<file path="src/rtl/riscv_decode_if.sv">
// Decode-stage bundle: instruction word in, registered decode fields and flags out.
interface riscv_decode_if;
  logic [31:0] instruction;
  logic [4:0]  rd;
  logic [4:0]  rs1;
  logic [4:0]  rs2;
  logic [31:0] imm;
  logic        is_add;
  logic        is_addi;
  logic        is_beq;
  logic        is_bne;
  logic        is_blt;
  logic        is_bge;
  logic        is_bltu;
  logic        is_bgeu;
  logic        incorrect;

  modport master (
    output instruction,
    input  rd, rs1, rs2, imm,
    input  is_add, is_addi, is_beq, is_bne, is_blt, is_bge, is_bltu, is_bgeu,
    input  incorrect
  );

  modport slave (
    input  instruction,
    output rd, rs1, rs2, imm,
    output is_add, is_addi, is_beq, is_bne, is_blt, is_bge, is_bltu, is_bgeu,
    output incorrect
  );
endinterface

</file>
<file path="src/rtl/riscv_decode.sv">
// Registered RV32I subset decoder (ADD, ADDI and the six conditional branches).
// Every output is a flop; exactly one flag or incorrect is set out of reset.
module riscv_decode (
  input  logic           clk,
  input  logic           rst,
  riscv_decode_if.slave  dec
);

  localparam logic [6:0] OPC_OP     = 7'b0110011;
  localparam logic [6:0] OPC_OP_IMM = 7'b0010011;
  localparam logic [6:0] OPC_BRANCH = 7'b1100011;

  // flag bit positions: 0 add, 1 addi, 2 beq, 3 bne, 4 blt, 5 bge, 6 bltu, 7 bgeu
  function automatic logic [31:0] imm_i(input logic [31:0] i);
    return {{20{i[31]}}, i[31:20]};
  endfunction

  function automatic logic [31:0] imm_b(input logic [31:0] i);
    return {{19{i[31]}}, i[31], i[7], i[30:25], i[11:8], 1'b0};
  endfunction

  logic [6:0]  opcode_s;
  logic [2:0]  funct3_s;
  logic [6:0]  funct7_s;
  logic [7:0]  flags_s;
  logic [31:0] imm_s;
  logic        incorrect_s;

  logic [4:0]  rd_r;
  logic [4:0]  rs1_r;
  logic [4:0]  rs2_r;
  logic [31:0] imm_r;
  logic [7:0]  flags_r;
  logic        incorrect_r;

  assign opcode_s = dec.instruction[6:0];
  assign funct3_s = dec.instruction[14:12];
  assign funct7_s = dec.instruction[31:25];

  // Combinational decode of the current instruction word into flags and immediate.
  always_comb begin
    flags_s = 8'b0;
    imm_s   = 32'b0;
    case (opcode_s)
      OPC_OP: begin
        if ((funct3_s == 3'b000) && (funct7_s == 7'b0000000)) begin
          flags_s[0] = 1'b1;
        end else begin
          flags_s = 8'b0;
        end
      end
      OPC_OP_IMM: begin
        if (funct3_s == 3'b000) begin
          flags_s[1] = 1'b1;
          imm_s      = imm_i(dec.instruction);
        end else begin
          flags_s = 8'b0;
        end
      end
      OPC_BRANCH: begin
        case (funct3_s)
          3'b000:  flags_s[2] = 1'b1;
          3'b001:  flags_s[3] = 1'b1;
          3'b100:  flags_s[4] = 1'b1;
          3'b101:  flags_s[5] = 1'b1;
          3'b110:  flags_s[6] = 1'b1;
          3'b111:  flags_s[7] = 1'b1;
          default: flags_s    = 8'b0;
        endcase
        // Illegal branch funct3 must leave imm at zero.
        if (flags_s != 8'b0) begin
          imm_s = imm_b(dec.instruction);
        end else begin
          imm_s = 32'b0;
        end
      end
      default: begin
        flags_s = 8'b0;
        imm_s   = 32'b0;
      end
    endcase
    incorrect_s = (flags_s == 8'b0);
  end

  // Output register stage; reset wins over the decode on the same edge.
  always_ff @(posedge clk) begin
    if (rst) begin
      rd_r        <= 5'b0;
      rs1_r       <= 5'b0;
      rs2_r       <= 5'b0;
      imm_r       <= 32'b0;
      flags_r     <= 8'b0;
      incorrect_r <= 1'b0;
    end else begin
      rd_r        <= dec.instruction[11:7];
      rs1_r       <= dec.instruction[19:15];
      rs2_r       <= dec.instruction[24:20];
      imm_r       <= imm_s;
      flags_r     <= flags_s;
      incorrect_r <= incorrect_s;
    end
  end

  assign dec.rd        = rd_r;
  assign dec.rs1       = rs1_r;
  assign dec.rs2       = rs2_r;
  assign dec.imm       = imm_r;
  assign dec.is_add    = flags_r[0];
  assign dec.is_addi   = flags_r[1];
  assign dec.is_beq    = flags_r[2];
  assign dec.is_bne    = flags_r[3];
  assign dec.is_blt    = flags_r[4];
  assign dec.is_bge    = flags_r[5];
  assign dec.is_bltu   = flags_r[6];
  assign dec.is_bgeu   = flags_r[7];
  assign dec.incorrect = incorrect_r;

endmodule

</file>
<file path="src/flat_wrapper.sv">
// flat-port wrapper written by rule: the top's interface ports become plain ports
module riscv_decode_flat 
  (clk, rst, dec_instruction, dec_rd, dec_rs1, dec_rs2, dec_imm, dec_is_add, dec_is_addi, dec_is_beq, dec_is_bne, dec_is_blt, dec_is_bge, dec_is_bltu, dec_is_bgeu, dec_incorrect);
  riscv_decode_if dec_i ();
  input  logic clk;
  input  logic rst;
  input wire logic [$bits(dec_i.instruction)-1:0] dec_instruction;
  output wire logic [$bits(dec_i.rd)-1:0] dec_rd;
  output wire logic [$bits(dec_i.rs1)-1:0] dec_rs1;
  output wire logic [$bits(dec_i.rs2)-1:0] dec_rs2;
  output wire logic [$bits(dec_i.imm)-1:0] dec_imm;
  output wire logic [$bits(dec_i.is_add)-1:0] dec_is_add;
  output wire logic [$bits(dec_i.is_addi)-1:0] dec_is_addi;
  output wire logic [$bits(dec_i.is_beq)-1:0] dec_is_beq;
  output wire logic [$bits(dec_i.is_bne)-1:0] dec_is_bne;
  output wire logic [$bits(dec_i.is_blt)-1:0] dec_is_blt;
  output wire logic [$bits(dec_i.is_bge)-1:0] dec_is_bge;
  output wire logic [$bits(dec_i.is_bltu)-1:0] dec_is_bltu;
  output wire logic [$bits(dec_i.is_bgeu)-1:0] dec_is_bgeu;
  output wire logic [$bits(dec_i.incorrect)-1:0] dec_incorrect;
  assign dec_i.instruction = dec_instruction;
  assign dec_rd = dec_i.rd;
  assign dec_rs1 = dec_i.rs1;
  assign dec_rs2 = dec_i.rs2;
  assign dec_imm = dec_i.imm;
  assign dec_is_add = dec_i.is_add;
  assign dec_is_addi = dec_i.is_addi;
  assign dec_is_beq = dec_i.is_beq;
  assign dec_is_bne = dec_i.is_bne;
  assign dec_is_blt = dec_i.is_blt;
  assign dec_is_bge = dec_i.is_bge;
  assign dec_is_bltu = dec_i.is_bltu;
  assign dec_is_bgeu = dec_i.is_bgeu;
  assign dec_incorrect = dec_i.incorrect;
  riscv_decode u_core (.clk(clk), .rst(rst), .dec(dec_i));
endmodule
</file>
<file path="config.mk">
export PLATFORM = asap7
export DESIGN_NAME = riscv_decode_flat
export DESIGN_NICKNAME = d
export VERILOG_FILES = /design/src/rtl/riscv_decode_if.sv /design/src/rtl/riscv_decode.sv /design/src/flat_wrapper.sv
export SDC_FILE = /design/constraint.sdc
export NUM_CORES = 1
export LEC_CHECK = 0
export ABC_AREA = 1
export ABC_CLOCK_PERIOD_IN_PS = 130
export BUFFER_PORTS_ARGS = -buffer_cell BUFx4_ASAP7_75t_R
export CAP_MARGIN = 20
export CORE_ASPECT_RATIO = 1.75
export CORE_MARGIN = 0.75
export CORE_UTILIZATION = 43
export CORNER = BC
export DETAILED_ROUTE_END_ITERATION = 16
export GPL_TIMING_DRIVEN = 0
export PLACE_DENSITY = 0.77
export SYNTH_ARGS = -nofsm -noshare
export SYNTH_HDL_FRONTEND = slang
export SYNTH_SLANG_ARGS = --single-unit
</file>
<file path="constraint.sdc">
# times in ps, capacitances in fF
create_clock -name clk -period 130 [get_ports clk]
set_clock_uncertainty 5 [all_clocks]
set_input_delay 19.5 -clock clk [delete_from_list [all_inputs] [get_ports clk]]
set_output_delay 19.5 -clock clk [all_outputs]
set_load 0.5 [all_outputs]
</file>
[Yosys cells after proc, flatten, opt, wreduce, memory -nomap -nowiden]
Index checks and enable logic that the tools add are counted.
Operators by class
  multiplexer cells: 18
  eq/ne operators: 8
  reductions and logical operators: 5
Operators with widths (number)
  $mux 32: 2
  $pmux 32 s2: 1
  $pmux 8 s3: 1
  $mux 1: 13
  $eq 3x3->1 const B: 4
  $logic_not 8->1: 1
  $reduce_bool 8->1: 1
  $eq 7x5->1 const B: 1
  $eq 7x6->1 const B: 1
  $eq 7x7->1 const B: 1
  $logic_not 7->1: 1
  $eq 3x1->1 const B: 1
  $logic_not 3->1: 1
  $mux 2: 1
  $logic_and 1x1->1: 1
Storage, ports and cells
  register bits after elaboration: 56
  bits of input ports: 34

[Longest topological paths before layout]
Gate-level depths: netlist of run 1.
  depth in word-level cells: 6
  depth in mapped cells: 7
  depth with buffers taken out: 7

[Worst setup path before layout of run 1]
Ideal clock, no wire load.
  path kind: input-to-reg
  start point: in rst
  end point: reg u_core.flags_r[5]
  data arrival time: 116.6 ps
  stages on the path: 4
  library setup time: 15.4 ps
  buffers on the path: 2
  slack: -7.0 ps
  cells stage by stage: BUFx2 -> INVx1 -> BUFx3 -> AND4x1
RTL lines
  from (decl): line flat_wrapper.sv:6  | input logic rst;
  to (signal assigned): line riscv_decode.sv:99  | flags_r <= flags_s;
  to (decl): line riscv_decode.sv:33  | logic [7:0] flags_r;
No word-level cell between the ends.

==> run_results.csv, run 1 <==
group,metric,value,unit
finish,fin_cells,388,
power,clkPwrFrac,0.416,
logic_synthesis,ys_types,18,
finish,fillers,271,
drt,dr_wl_m3,248,µm
finish,stdcell_area,39.16,µm²
sta,hold_viol_final,0,
cts,clkSlewWorstSetupHoldPaths,25,ps
drt,wl_per_cell,1.124,µm
sta,fin_ws,-31.59,ps
sta,grt_setup_unrepaired,"yes",
grt,overflow,0,
logic_synthesis,synth.area.top_cells,"DFFHQNx1 (45%), NAND3x1 (12%), INVx1 (7.8%)",
drt,dr_wl_m4,38,µm
power,switchingPower,0.2063,mW
setup_path,endpoint_kind,"output port",
setup_path,setup.worst_path.class,"reg -> out",
placed_design,port_buffers,88,
sta,max-slew-margin-rel,0.8181,
finish,mostFrequentLayoutCell,"BUFx4",
flow_run,maxCapViolations,0,
sta,tightest_slew,58.22,ps
finish,diodes,0,
logic_synthesis,yosysTopAreaCellShare,0.4482,
placed_design,place_congestion,0.4851,
drt,firstDrtPassIters,3,
logic_synthesis,netlist_instances,189,
finish,area.growth.synth_to_final,62.69,%
power,p_int,0.7673,mW
logic_synthesis,synth_area,24.07,µm²
setup_path,cp.arrival,137,ps
drt,via_per_inst,4.528,
finish,final_nets,349,
sta,setup_viol,20,
cts,clockBufferDepth,2,
power,ir_worst_vdd,31390,µV
grt,grt_pass1_vias,1865,
placed_design,placed_cell_area,35.31,µm²
floorplan,num_rows,36,
floorplan,io_pins,90,
grt,track_usage,0.07291,
power,pwr-share-comb,0.138,
grt,grt_max_degree,21,
floorplan,core,54.59,µm²
drt,drc,0,
power,swShare,0.2119,
grt,grt_pass1_wl,747,µm
cts,cts_made_buffers,5,
logic_synthesis,ys_ff_latch,37,
setup_path,crit_path_start_kind,"register",
logic_synthesis,avgSynthCellArea,0.1274,µm²
finish,final_cell_mix,"BUFx4 (68), BUFx2 (57), INVx1 (41)",
run_status,status,"complete, but fails checks",
floorplan,dieArea,81.54,µm²
logic_synthesis,synth.yosys.seq_area_share,0.4482,
logic_synthesis,yosysWarnings,1,
drt,ant_nets,0,
cts,cts_num_sinks,37,
power,power_density,24860,mW/mm²
power,p_seq_frac,0.446,
logic_synthesis,synth.net_count,223,
setup_path,cp_max_fo,20,
drt,m2_length,124,µm
cts,cts_tree,"built",
cts,postCtsSetupBuffers,0,
placed_design,place_inst,349,
floorplan,die_y,11.40,µm
logic_synthesis,yosysTopAreaCell,"DFFHQNx1",
cts,clockRootBuffer,"BUFx2",
drt,drt_iter0_markers,17,
hold_path,hp-class,"in -> reg",
sta,drv_slew,0,
cts,cts.htree.levels,2,
floorplan,die_w,7.155,µm
sta,period_share,1.243,
placed_design,hpwlAfterDp,366.6,µm
drt,vias,1757,
drt,routed_wl,436,µm
sta,layout_min_cycle_time,161.6,ps
setup_path,required,106,ps
run_status,violations,"setup timing",
finish,layout-drive-gt1-share,0.5696,
sta,max_freq,6188,MHz
power,p_leak,25.80,nW
floorplan,initial_utilization,0.4410,
## critical path, stage by stage, from the launching register on
cell,delay (ps)
DFFHQNx1,44
INVx3,17
BUFx2,19
BUFx4,17
## layer usage
metal | track usage | share of wire
M6 | 0 | 0
M5 | 0.03481 | 0.057
M2 | 0.1123 | 0.28
M7 | 0 | 0
M4 | 0.02930 | 0.087
M3 | 0.1741 | 0.57
## repair_timing
item	CTS	global route
hold buffers	27	4
resized for setup	2	20
endpoints found under the hold margin	31	4
endpoints found under the setup margin	20	40
cloned	0	0
## power by group through the flow
stage / Sequential (mW) / Clock, mW / Combinational [mW]
2_1_floorplan: 0.451 / 0 / 0.0474
3_3_place_gp: 0.451 / 0 / 0.113
3_5_place_dp: 0.451 / 0 / 0.114
4_1_cts: 0.435 / 0.410 / 0.131
5_1_grt: 0.435 / 0.422 / 0.140
6_report: 0.435 / 0.405 / 0.134
## synth_stat cells
master / instances
NOR2x2: 5
DFFHQNx1: 37
OR4x1: 1
INVx1: 43
BUFx3: 2
NOR3x1: 1
NAND2x2: 3
AOI22x1: 1
INVx2: 2
AND2x2: 14
AND3x1: 5
AND2x4: 1
NAND3x1: 18
NAND2x1: 7
AND4x1: 4
NOR2x1: 16
BUFx2: 22
AOI21x1: 7
## worst paths after layout
check | start | end | cells past startpoint
hold / removal | rst | u_core.flags_r[0] | 3
setup / recovery | u_core.dec.imm[30] | dec_imm[28] | 3
## layout make-up
| class | count | area [µm²] | share of cell area |
|---|---|---|---|
| tap | 72 | 2.100 | 0.05361 |
| clock buffer | 8 | 1.268 | 0.03239 |
| timing repair buffer | 119 | 11.53 | 0.2945 |
| multi-input combinational | 83 | 9.623 | 0.2457 |
| buffer | 24 | 1.793 | 0.04579 |
| sequential | 37 | 10.79 | 0.2755 |
| inverter | 45 | 2.056 | 0.05249 |
## sequential cells by signal, indices dropped and copies added (netlist names)
register              flops
u_core.dec.rs1            5
u_core.dec.incorrect      1
u_core.dec.rd             5
u_core.dec.rs2            5
u_core.dec.imm           13
u_core.flags_r            8
## metrics by stage
| stage | power [mW] | utilization | setup slack [ps] | TNS, ps | hold WS (ps) |
|---|---|---|---|---|---|
| after CTS | 0.9760 | 0.7067 | -32.32 | -627.6 | 0.1855 |
| after global placement | 0.5639 | 0.6469 | -32.90 | -582.6 | 32.12 |
| after floorplan | 0.4983 | - | -4.268 | -29.88 | 14.63 |
| after detailed placement | 0.5650 | 0.6469 | -32.10 | -599.6 | 32.80 |
| after global routing | 0.9973 | 0.7174 | -38.30 | -740.6 | 0.1495 |
| final | 0.9737 | 0.7174 | -31.59 | -609.3 | 1.514 |
## cell families after synthesis
group                  after synthesis  synth area share
buffers and inverters               69            0.1569
DFF                                 37            0.4482
and+or+nand+nor                     75            0.3549
AOI/OAI and AO/OA                    8           0.03998
Note: power is estimated with default switching activity, not from simulation.
==> run 2: changes to the inputs <==
- PLACE_DENSITY: 0.77 -> unset
- PLACE_DENSITY_LB_ADDON: unset -> 0.2
==> run_results.csv, run 2 (synthesis gave the netlist of run 1 again) <==
group,metric,value,unit
run_status,status,"complete, but fails checks",
run_status,violations,"setup timing",
grt,grt_pass1_vias,1881,
drt,drt_iter0_markers,25,
drt,via_per_inst,4.581,
floorplan,die_w,7.155,µm
grt,overflow,0,
sta,layout_min_cycle_time,163.3,ps
placed_design,place_ws,-32.96,ps
sta,grt_setup_unrepaired,"yes",
floorplan,dieArea,81.54,µm²
sta,max-slew-margin-rel,0.8179,
sta,setup_viol,20,
placed_design,place_inst,349,
sta,period_share,1.256,
finish,largest_reg_flops,13,
power,ir_worst_vdd,13690,µV
placed_design,place_congestion,0.4921,
setup_path,endpoint_kind,"output port",
cts,cts.htree.levels,2,
hold_path,hp-class,"in -> reg",
grt,track_usage,0.07601,
sta,drv_slew,0,
placed_design,port_buffers,88,
drt,firstDrtPassIters,3,
finish,final_nets,352,
grt,grt_pass1_wl,780,µm
placed_design,hpwlAfterDp,369.6,µm
sta,fin_ws,-33.25,ps
cts,cts_tree,"built",
cts,postCtsSetupBuffers,0,
power,power_density,20640,mW/mm²
setup_path,crit_path_start_kind,"register",
drt,vias,1791,
cts,clkSlewWorstSetupHoldPaths,29,ps
power,p_leak,25.64,nW
finish,layout-drive-gt1-share,0.5737,
drt,drc,0,
setup_path,crit_slowest_cell,"DFFHQNx1",
floorplan,num_rows,36,
cts,cts_num_sinks,37,
flow_run,maxCapViolations,0,
setup_path,required,106,ps
finish,fin_cells,391,
setup_path,setup.worst_path.class,"reg -> out",
grt,grt_max_degree,21,
cts,cts_made_buffers,5,
setup_path,cp.arrival,139,ps
cts,clockRootBuffer,"BUFx2",
sta,hold_viol_final,0,
finish,fillers,306,
sta,max_freq,6125,MHz
finish,final_cell_mix,"BUFx2 (60), BUFx4 (52), INVx1 (41)",
drt,wl_per_cell,1.197,µm
finish,mostFrequentLayoutCell,"BUFx2",
setup_path,critPathMaxStageDelay,45,ps
finish,diodes,0,
setup_path,cp_max_fo,20,
setup_path,cp_cell_sequence,"INVx3 > BUFx2 > BUFx4",
drt,ant_nets,0,
floorplan,die_y,11.40,µm
floorplan,io_pins,90,
floorplan,core,54.59,µm²
floorplan,initial_utilization,0.4410,
finish,area.growth.synth_to_final,61.90,%
sta,tightest_slew,58.28,ps
cts,clockBufferDepth,2,
drt,routed_wl,468,µm
run 2: area by class of cell:
type	count	area (µm²)	share of cell area
clock inverters	3	0.2624	0.006734
repair buffers	122	11.98	0.3075
plain buffers	24	1.793	0.04602
inverters	45	2.056	0.05275
well taps	72	2.100	0.05387
flip-flops and latches	37	10.79	0.2768
clock buffers	5	0.3645	0.009353
multi-input cells	83	9.623	0.2469
run 2: what timing repair did:
action                     CTS  global route
pin swaps                    0             0
setup endpoints to repair   20            56
hold endpoints to repair    32             4
hold buffers                30             4
resized for setup            2            36
run 2: per-stage QoR:
step | power [mW] | hold WS [ps] | utilization | cell area [µm²] | setup TNS [ps]
detailed placement | 0.5648 | 32.79 | 0.6469 | 35.31 | -612.1
global route | 0.8282 | 0.08996 | 0.7139 | 38.97 | -773.9
global placement | 0.5640 | 32.56 | 0.6469 | 35.31 | -577.6
finish | 0.8044 | 1.917 | 0.7139 | 38.97 | -639.3
CTS | 0.8013 | 0.2389 | 0.6990 | 38.16 | -653.8
floorplan | 0.4983 | 14.63 | - | 24.23 | -29.88
run 2: critical path: cells and delay by family, from the launching register on:
kind                   cells  cell delay, ps
buffers and inverters      3              53
DFF                        1              45
run 2: final timing paths:
kind | cells after the start | to | from
setup / recovery | 3 | dec_imm[15] | u_core.dec.imm[30]
hold / removal | 3 | u_core.dec.rd[3] | dec_instruction[10]
run 2: power by group:
part	switching (mW)	internal (mW)	leakage, nW
clock network	0.164	0.0687	0.413
logic	0.0576	0.0796	19.2
registers	0.00276	0.432	6.01
run 2: metal layers:
layer	part of all wire	vias to the layer above	wire, µm	track usage
M1	-	798	-	-
M2	0.29	855	138	0.1244
M3	0.56	97	260	0.1725
M4	0.088	41	41	0.03454
M5	0.060	0	28	0.03639
M6	0	0	0	0
M7	0	-	0	0
==> run 3: changes to the inputs <==
- ABC_AREA: 1 -> unset
- CORE_UTILIZATION: 43 -> 41
==> run_results.csv, run 3 <==
group,metric,value,unit
grt,grt_max_degree,21,
logic_synthesis,yosysTopAreaCell,"DFFHQNx1",
logic_synthesis,synth.yosys.seq_area_share,0.5150,
floorplan,core,49.08,µm²
floorplan,initial_utilization,0.4269,
sta,max-slew-margin-rel,0.8946,
sta,hold_viol_final,0,
sta,tightest_slew,33.72,ps
sta,setup_viol,20,
drt,via_per_inst,4.668,
finish,diodes,0,
finish,layout-drive-gt1-share,0.6467,
logic_synthesis,avgSynthCellArea,0.1232,µm²
setup_path,cp.arrival,138,ps
sta,max_freq,6172,MHz
sta,drv_slew,0,
sta,period_share,1.246,
floorplan,io_pins,90,
logic_synthesis,synth.net_count,204,
setup_path,required,106,ps
cts,cts_num_sinks,37,
floorplan,dieArea,75.62,µm²
grt,grt_pass1_wl,738,µm
drt,firstDrtPassIters,2,
setup_path,cp_max_fo,20,
drt,ant_nets,0,
cts,clkSlewWorstSetupHoldPaths,27,ps
setup_path,endpoint_kind,"output port",
drt,wl_per_cell,1.231,µm
drt,vias,1718,
drt,drt_iter0_markers,31,
cts,clockBufferDepth,2,
cts,cts_made_buffers,5,
logic_synthesis,yosysTopAreaCellShare,0.5150,
flow_run,maxCapViolations,0,
logic_synthesis,synth.most_common_cell,"INVx1",
logic_synthesis,synth.area.top_cells,"DFFHQNx1 (51%), INVx1 (9.6%), BUFx2 (7.7%)",
power,total_power,0.9624,mW
hold_path,hold_depth,3,
logic_synthesis,netlist_instances,170,
logic_synthesis,synth_top_flop_cell,"DFFHQNx1",
run_status,status,"complete, but fails checks",
logic_synthesis,ys_ff_latch,37,
finish,final_nets,333,
cts,cts_tree,"built",
grt,track_usage,0.07579,
setup_path,setup.worst_path.class,"reg -> out",
finish,final_cell_mix,"BUFx4 (66), BUFx2 (57), INVx1 (42)",
sta,fin_ws,-32.01,ps
logic_synthesis,synth.top_cells.by_count,"INVx1 (46), DFFHQNx1 (37), BUFx2 (22), AND2x2 (18), AND3x1 (12)",
finish,area.growth.synth_to_final,73.42,%
logic_synthesis,synth_area,20.95,µm²
floorplan,num_rows,34,
placed_design,port_buffers,89,
sta,grt_setup_unrepaired,"yes",
placed_design,place_ws,-35.65,ps
hold_path,holdCritStartpoint,"dec_instruction[19]",
logic_synthesis,ys_types,20,
floorplan,die_y,10.96,µm
cts,cts.htree.levels,2,
power,ir_worst_vdd,13530,µV
sta,layout_min_cycle_time,162.0,ps
setup_path,crit_path_start_kind,"register",
placed_design,place_congestion,0.5464,
grt,overflow,0,
run_status,violations,"setup timing",
floorplan,die_w,6.903,µm
hold_path,hold-path-endpoint,"u_core.dec.rs1[4]",
sta,holdWs,1.590,ps
hold_path,hp-class,"in -> reg",
drt,routed_wl,453,µm
grt,grt_pass1_vias,1778,
power,power_density,26490,mW/mm²
power,p_leak,24.79,nW
logic_synthesis,ys_async_sr_fraction,0,
logic_synthesis,yosysWarnings,1,
placed_design,hpwlAfterDp,363,µm
finish,largest_reg_flops,13,
finish,mostFrequentLayoutCell,"BUFx4",
cts,clockRootBuffer,"BUFx2",
setup_path,startpoint,"u_core.dec.imm[30]",
drt,drc,0,
run 3: cell types whose count changed after synthesis, moves of 6 or more:
cell	before	now
AND3x1	5	12
AND3x2	0	8
AOI21x1	7	0
NAND2x1	7	1
NAND3x1	18	0
NOR2x1	16	1
run 3: per-layer routing:
layer,global-route usage,vias to the layer above,wire (µm)
M6,0,0,0
M2,0.1189,792,137
M7,0,-,0
M5,0.04770,0,38
M4,0.03758,44,45
M3,0.1650,125,232
M1,-,757,-
run 3: where the power goes:
| group | total [mW] | internal [mW] | switching [mW] |
|---|---|---|---|
| logic | 0.118 | 0.0767 | 0.0414 |
| clock network | 0.410 | 0.258 | 0.152 |
| registers | 0.434 | 0.432 | 0.00267 |
| total | 0.962 | 0.766 | 0.196 |
run 3: worst max-delay path by stage:
stage,to,slack (ps),cells after the start
2_1_floorplan,u_core.dec.imm[10],-7,5
3_3_place_gp,u_core.dec.imm[9],-36,6
3_5_place_dp,u_core.dec.imm[9],-36,6
4_1_cts,dec_imm[14],-32,3
5_1_grt,dec_imm[14],-37,3
6_report,dec_imm[14],-32,3
run 3: final cells by class:
| type | instances | area (µm²) |
|---|---|---|
| tap | 68 | 1.983 |
| timing repair buffer | 122 | 11.85 |
| sequential | 37 | 10.79 |
| buffer | 24 | 1.852 |
| clock buffer | 8 | 1.268 |
| multi-input combinational | 63 | 6.415 |
| fill | 258 | 12.74 |
| inverter | 46 | 2.172 |
run 3: cell families after synthesis:
family | after synthesis | share of synthesized area
simple gates | 55 | 0.2575
compound gates | 8 | 0.04384
buf+inv | 70 | 0.1837
flops | 37 | 0.5150
run 3: repair_timing:
item	in CTS	in global routing
setup endpoints to repair	20	50
endpoints found under the hold margin	29	5
resized for setup	2	23
pin swaps	0	1
setup buffers	0	2
hold buffers	29	3
run 3: critical path, stage by stage (launching register included):
cell and delay, ps:
DFFHQNx1 44, INVx3 17, BUFx2 19, BUFx4 17
run 3: per-stage QoR:
step | std cells | util | cell area (µm²) | setup TNS (ps)
floorplan | 170 | - | 21.20 | -61.23
global placement | 327 | 0.6575 | 32.27 | -703.6
detailed placement | 327 | 0.6575 | 32.27 | -740.8
CTS | 364 | 0.7270 | 35.68 | -654.7
global route | 368 | 0.7403 | 36.33 | -718.3
finish | 368 | 0.7403 | 36.33 | -606.8
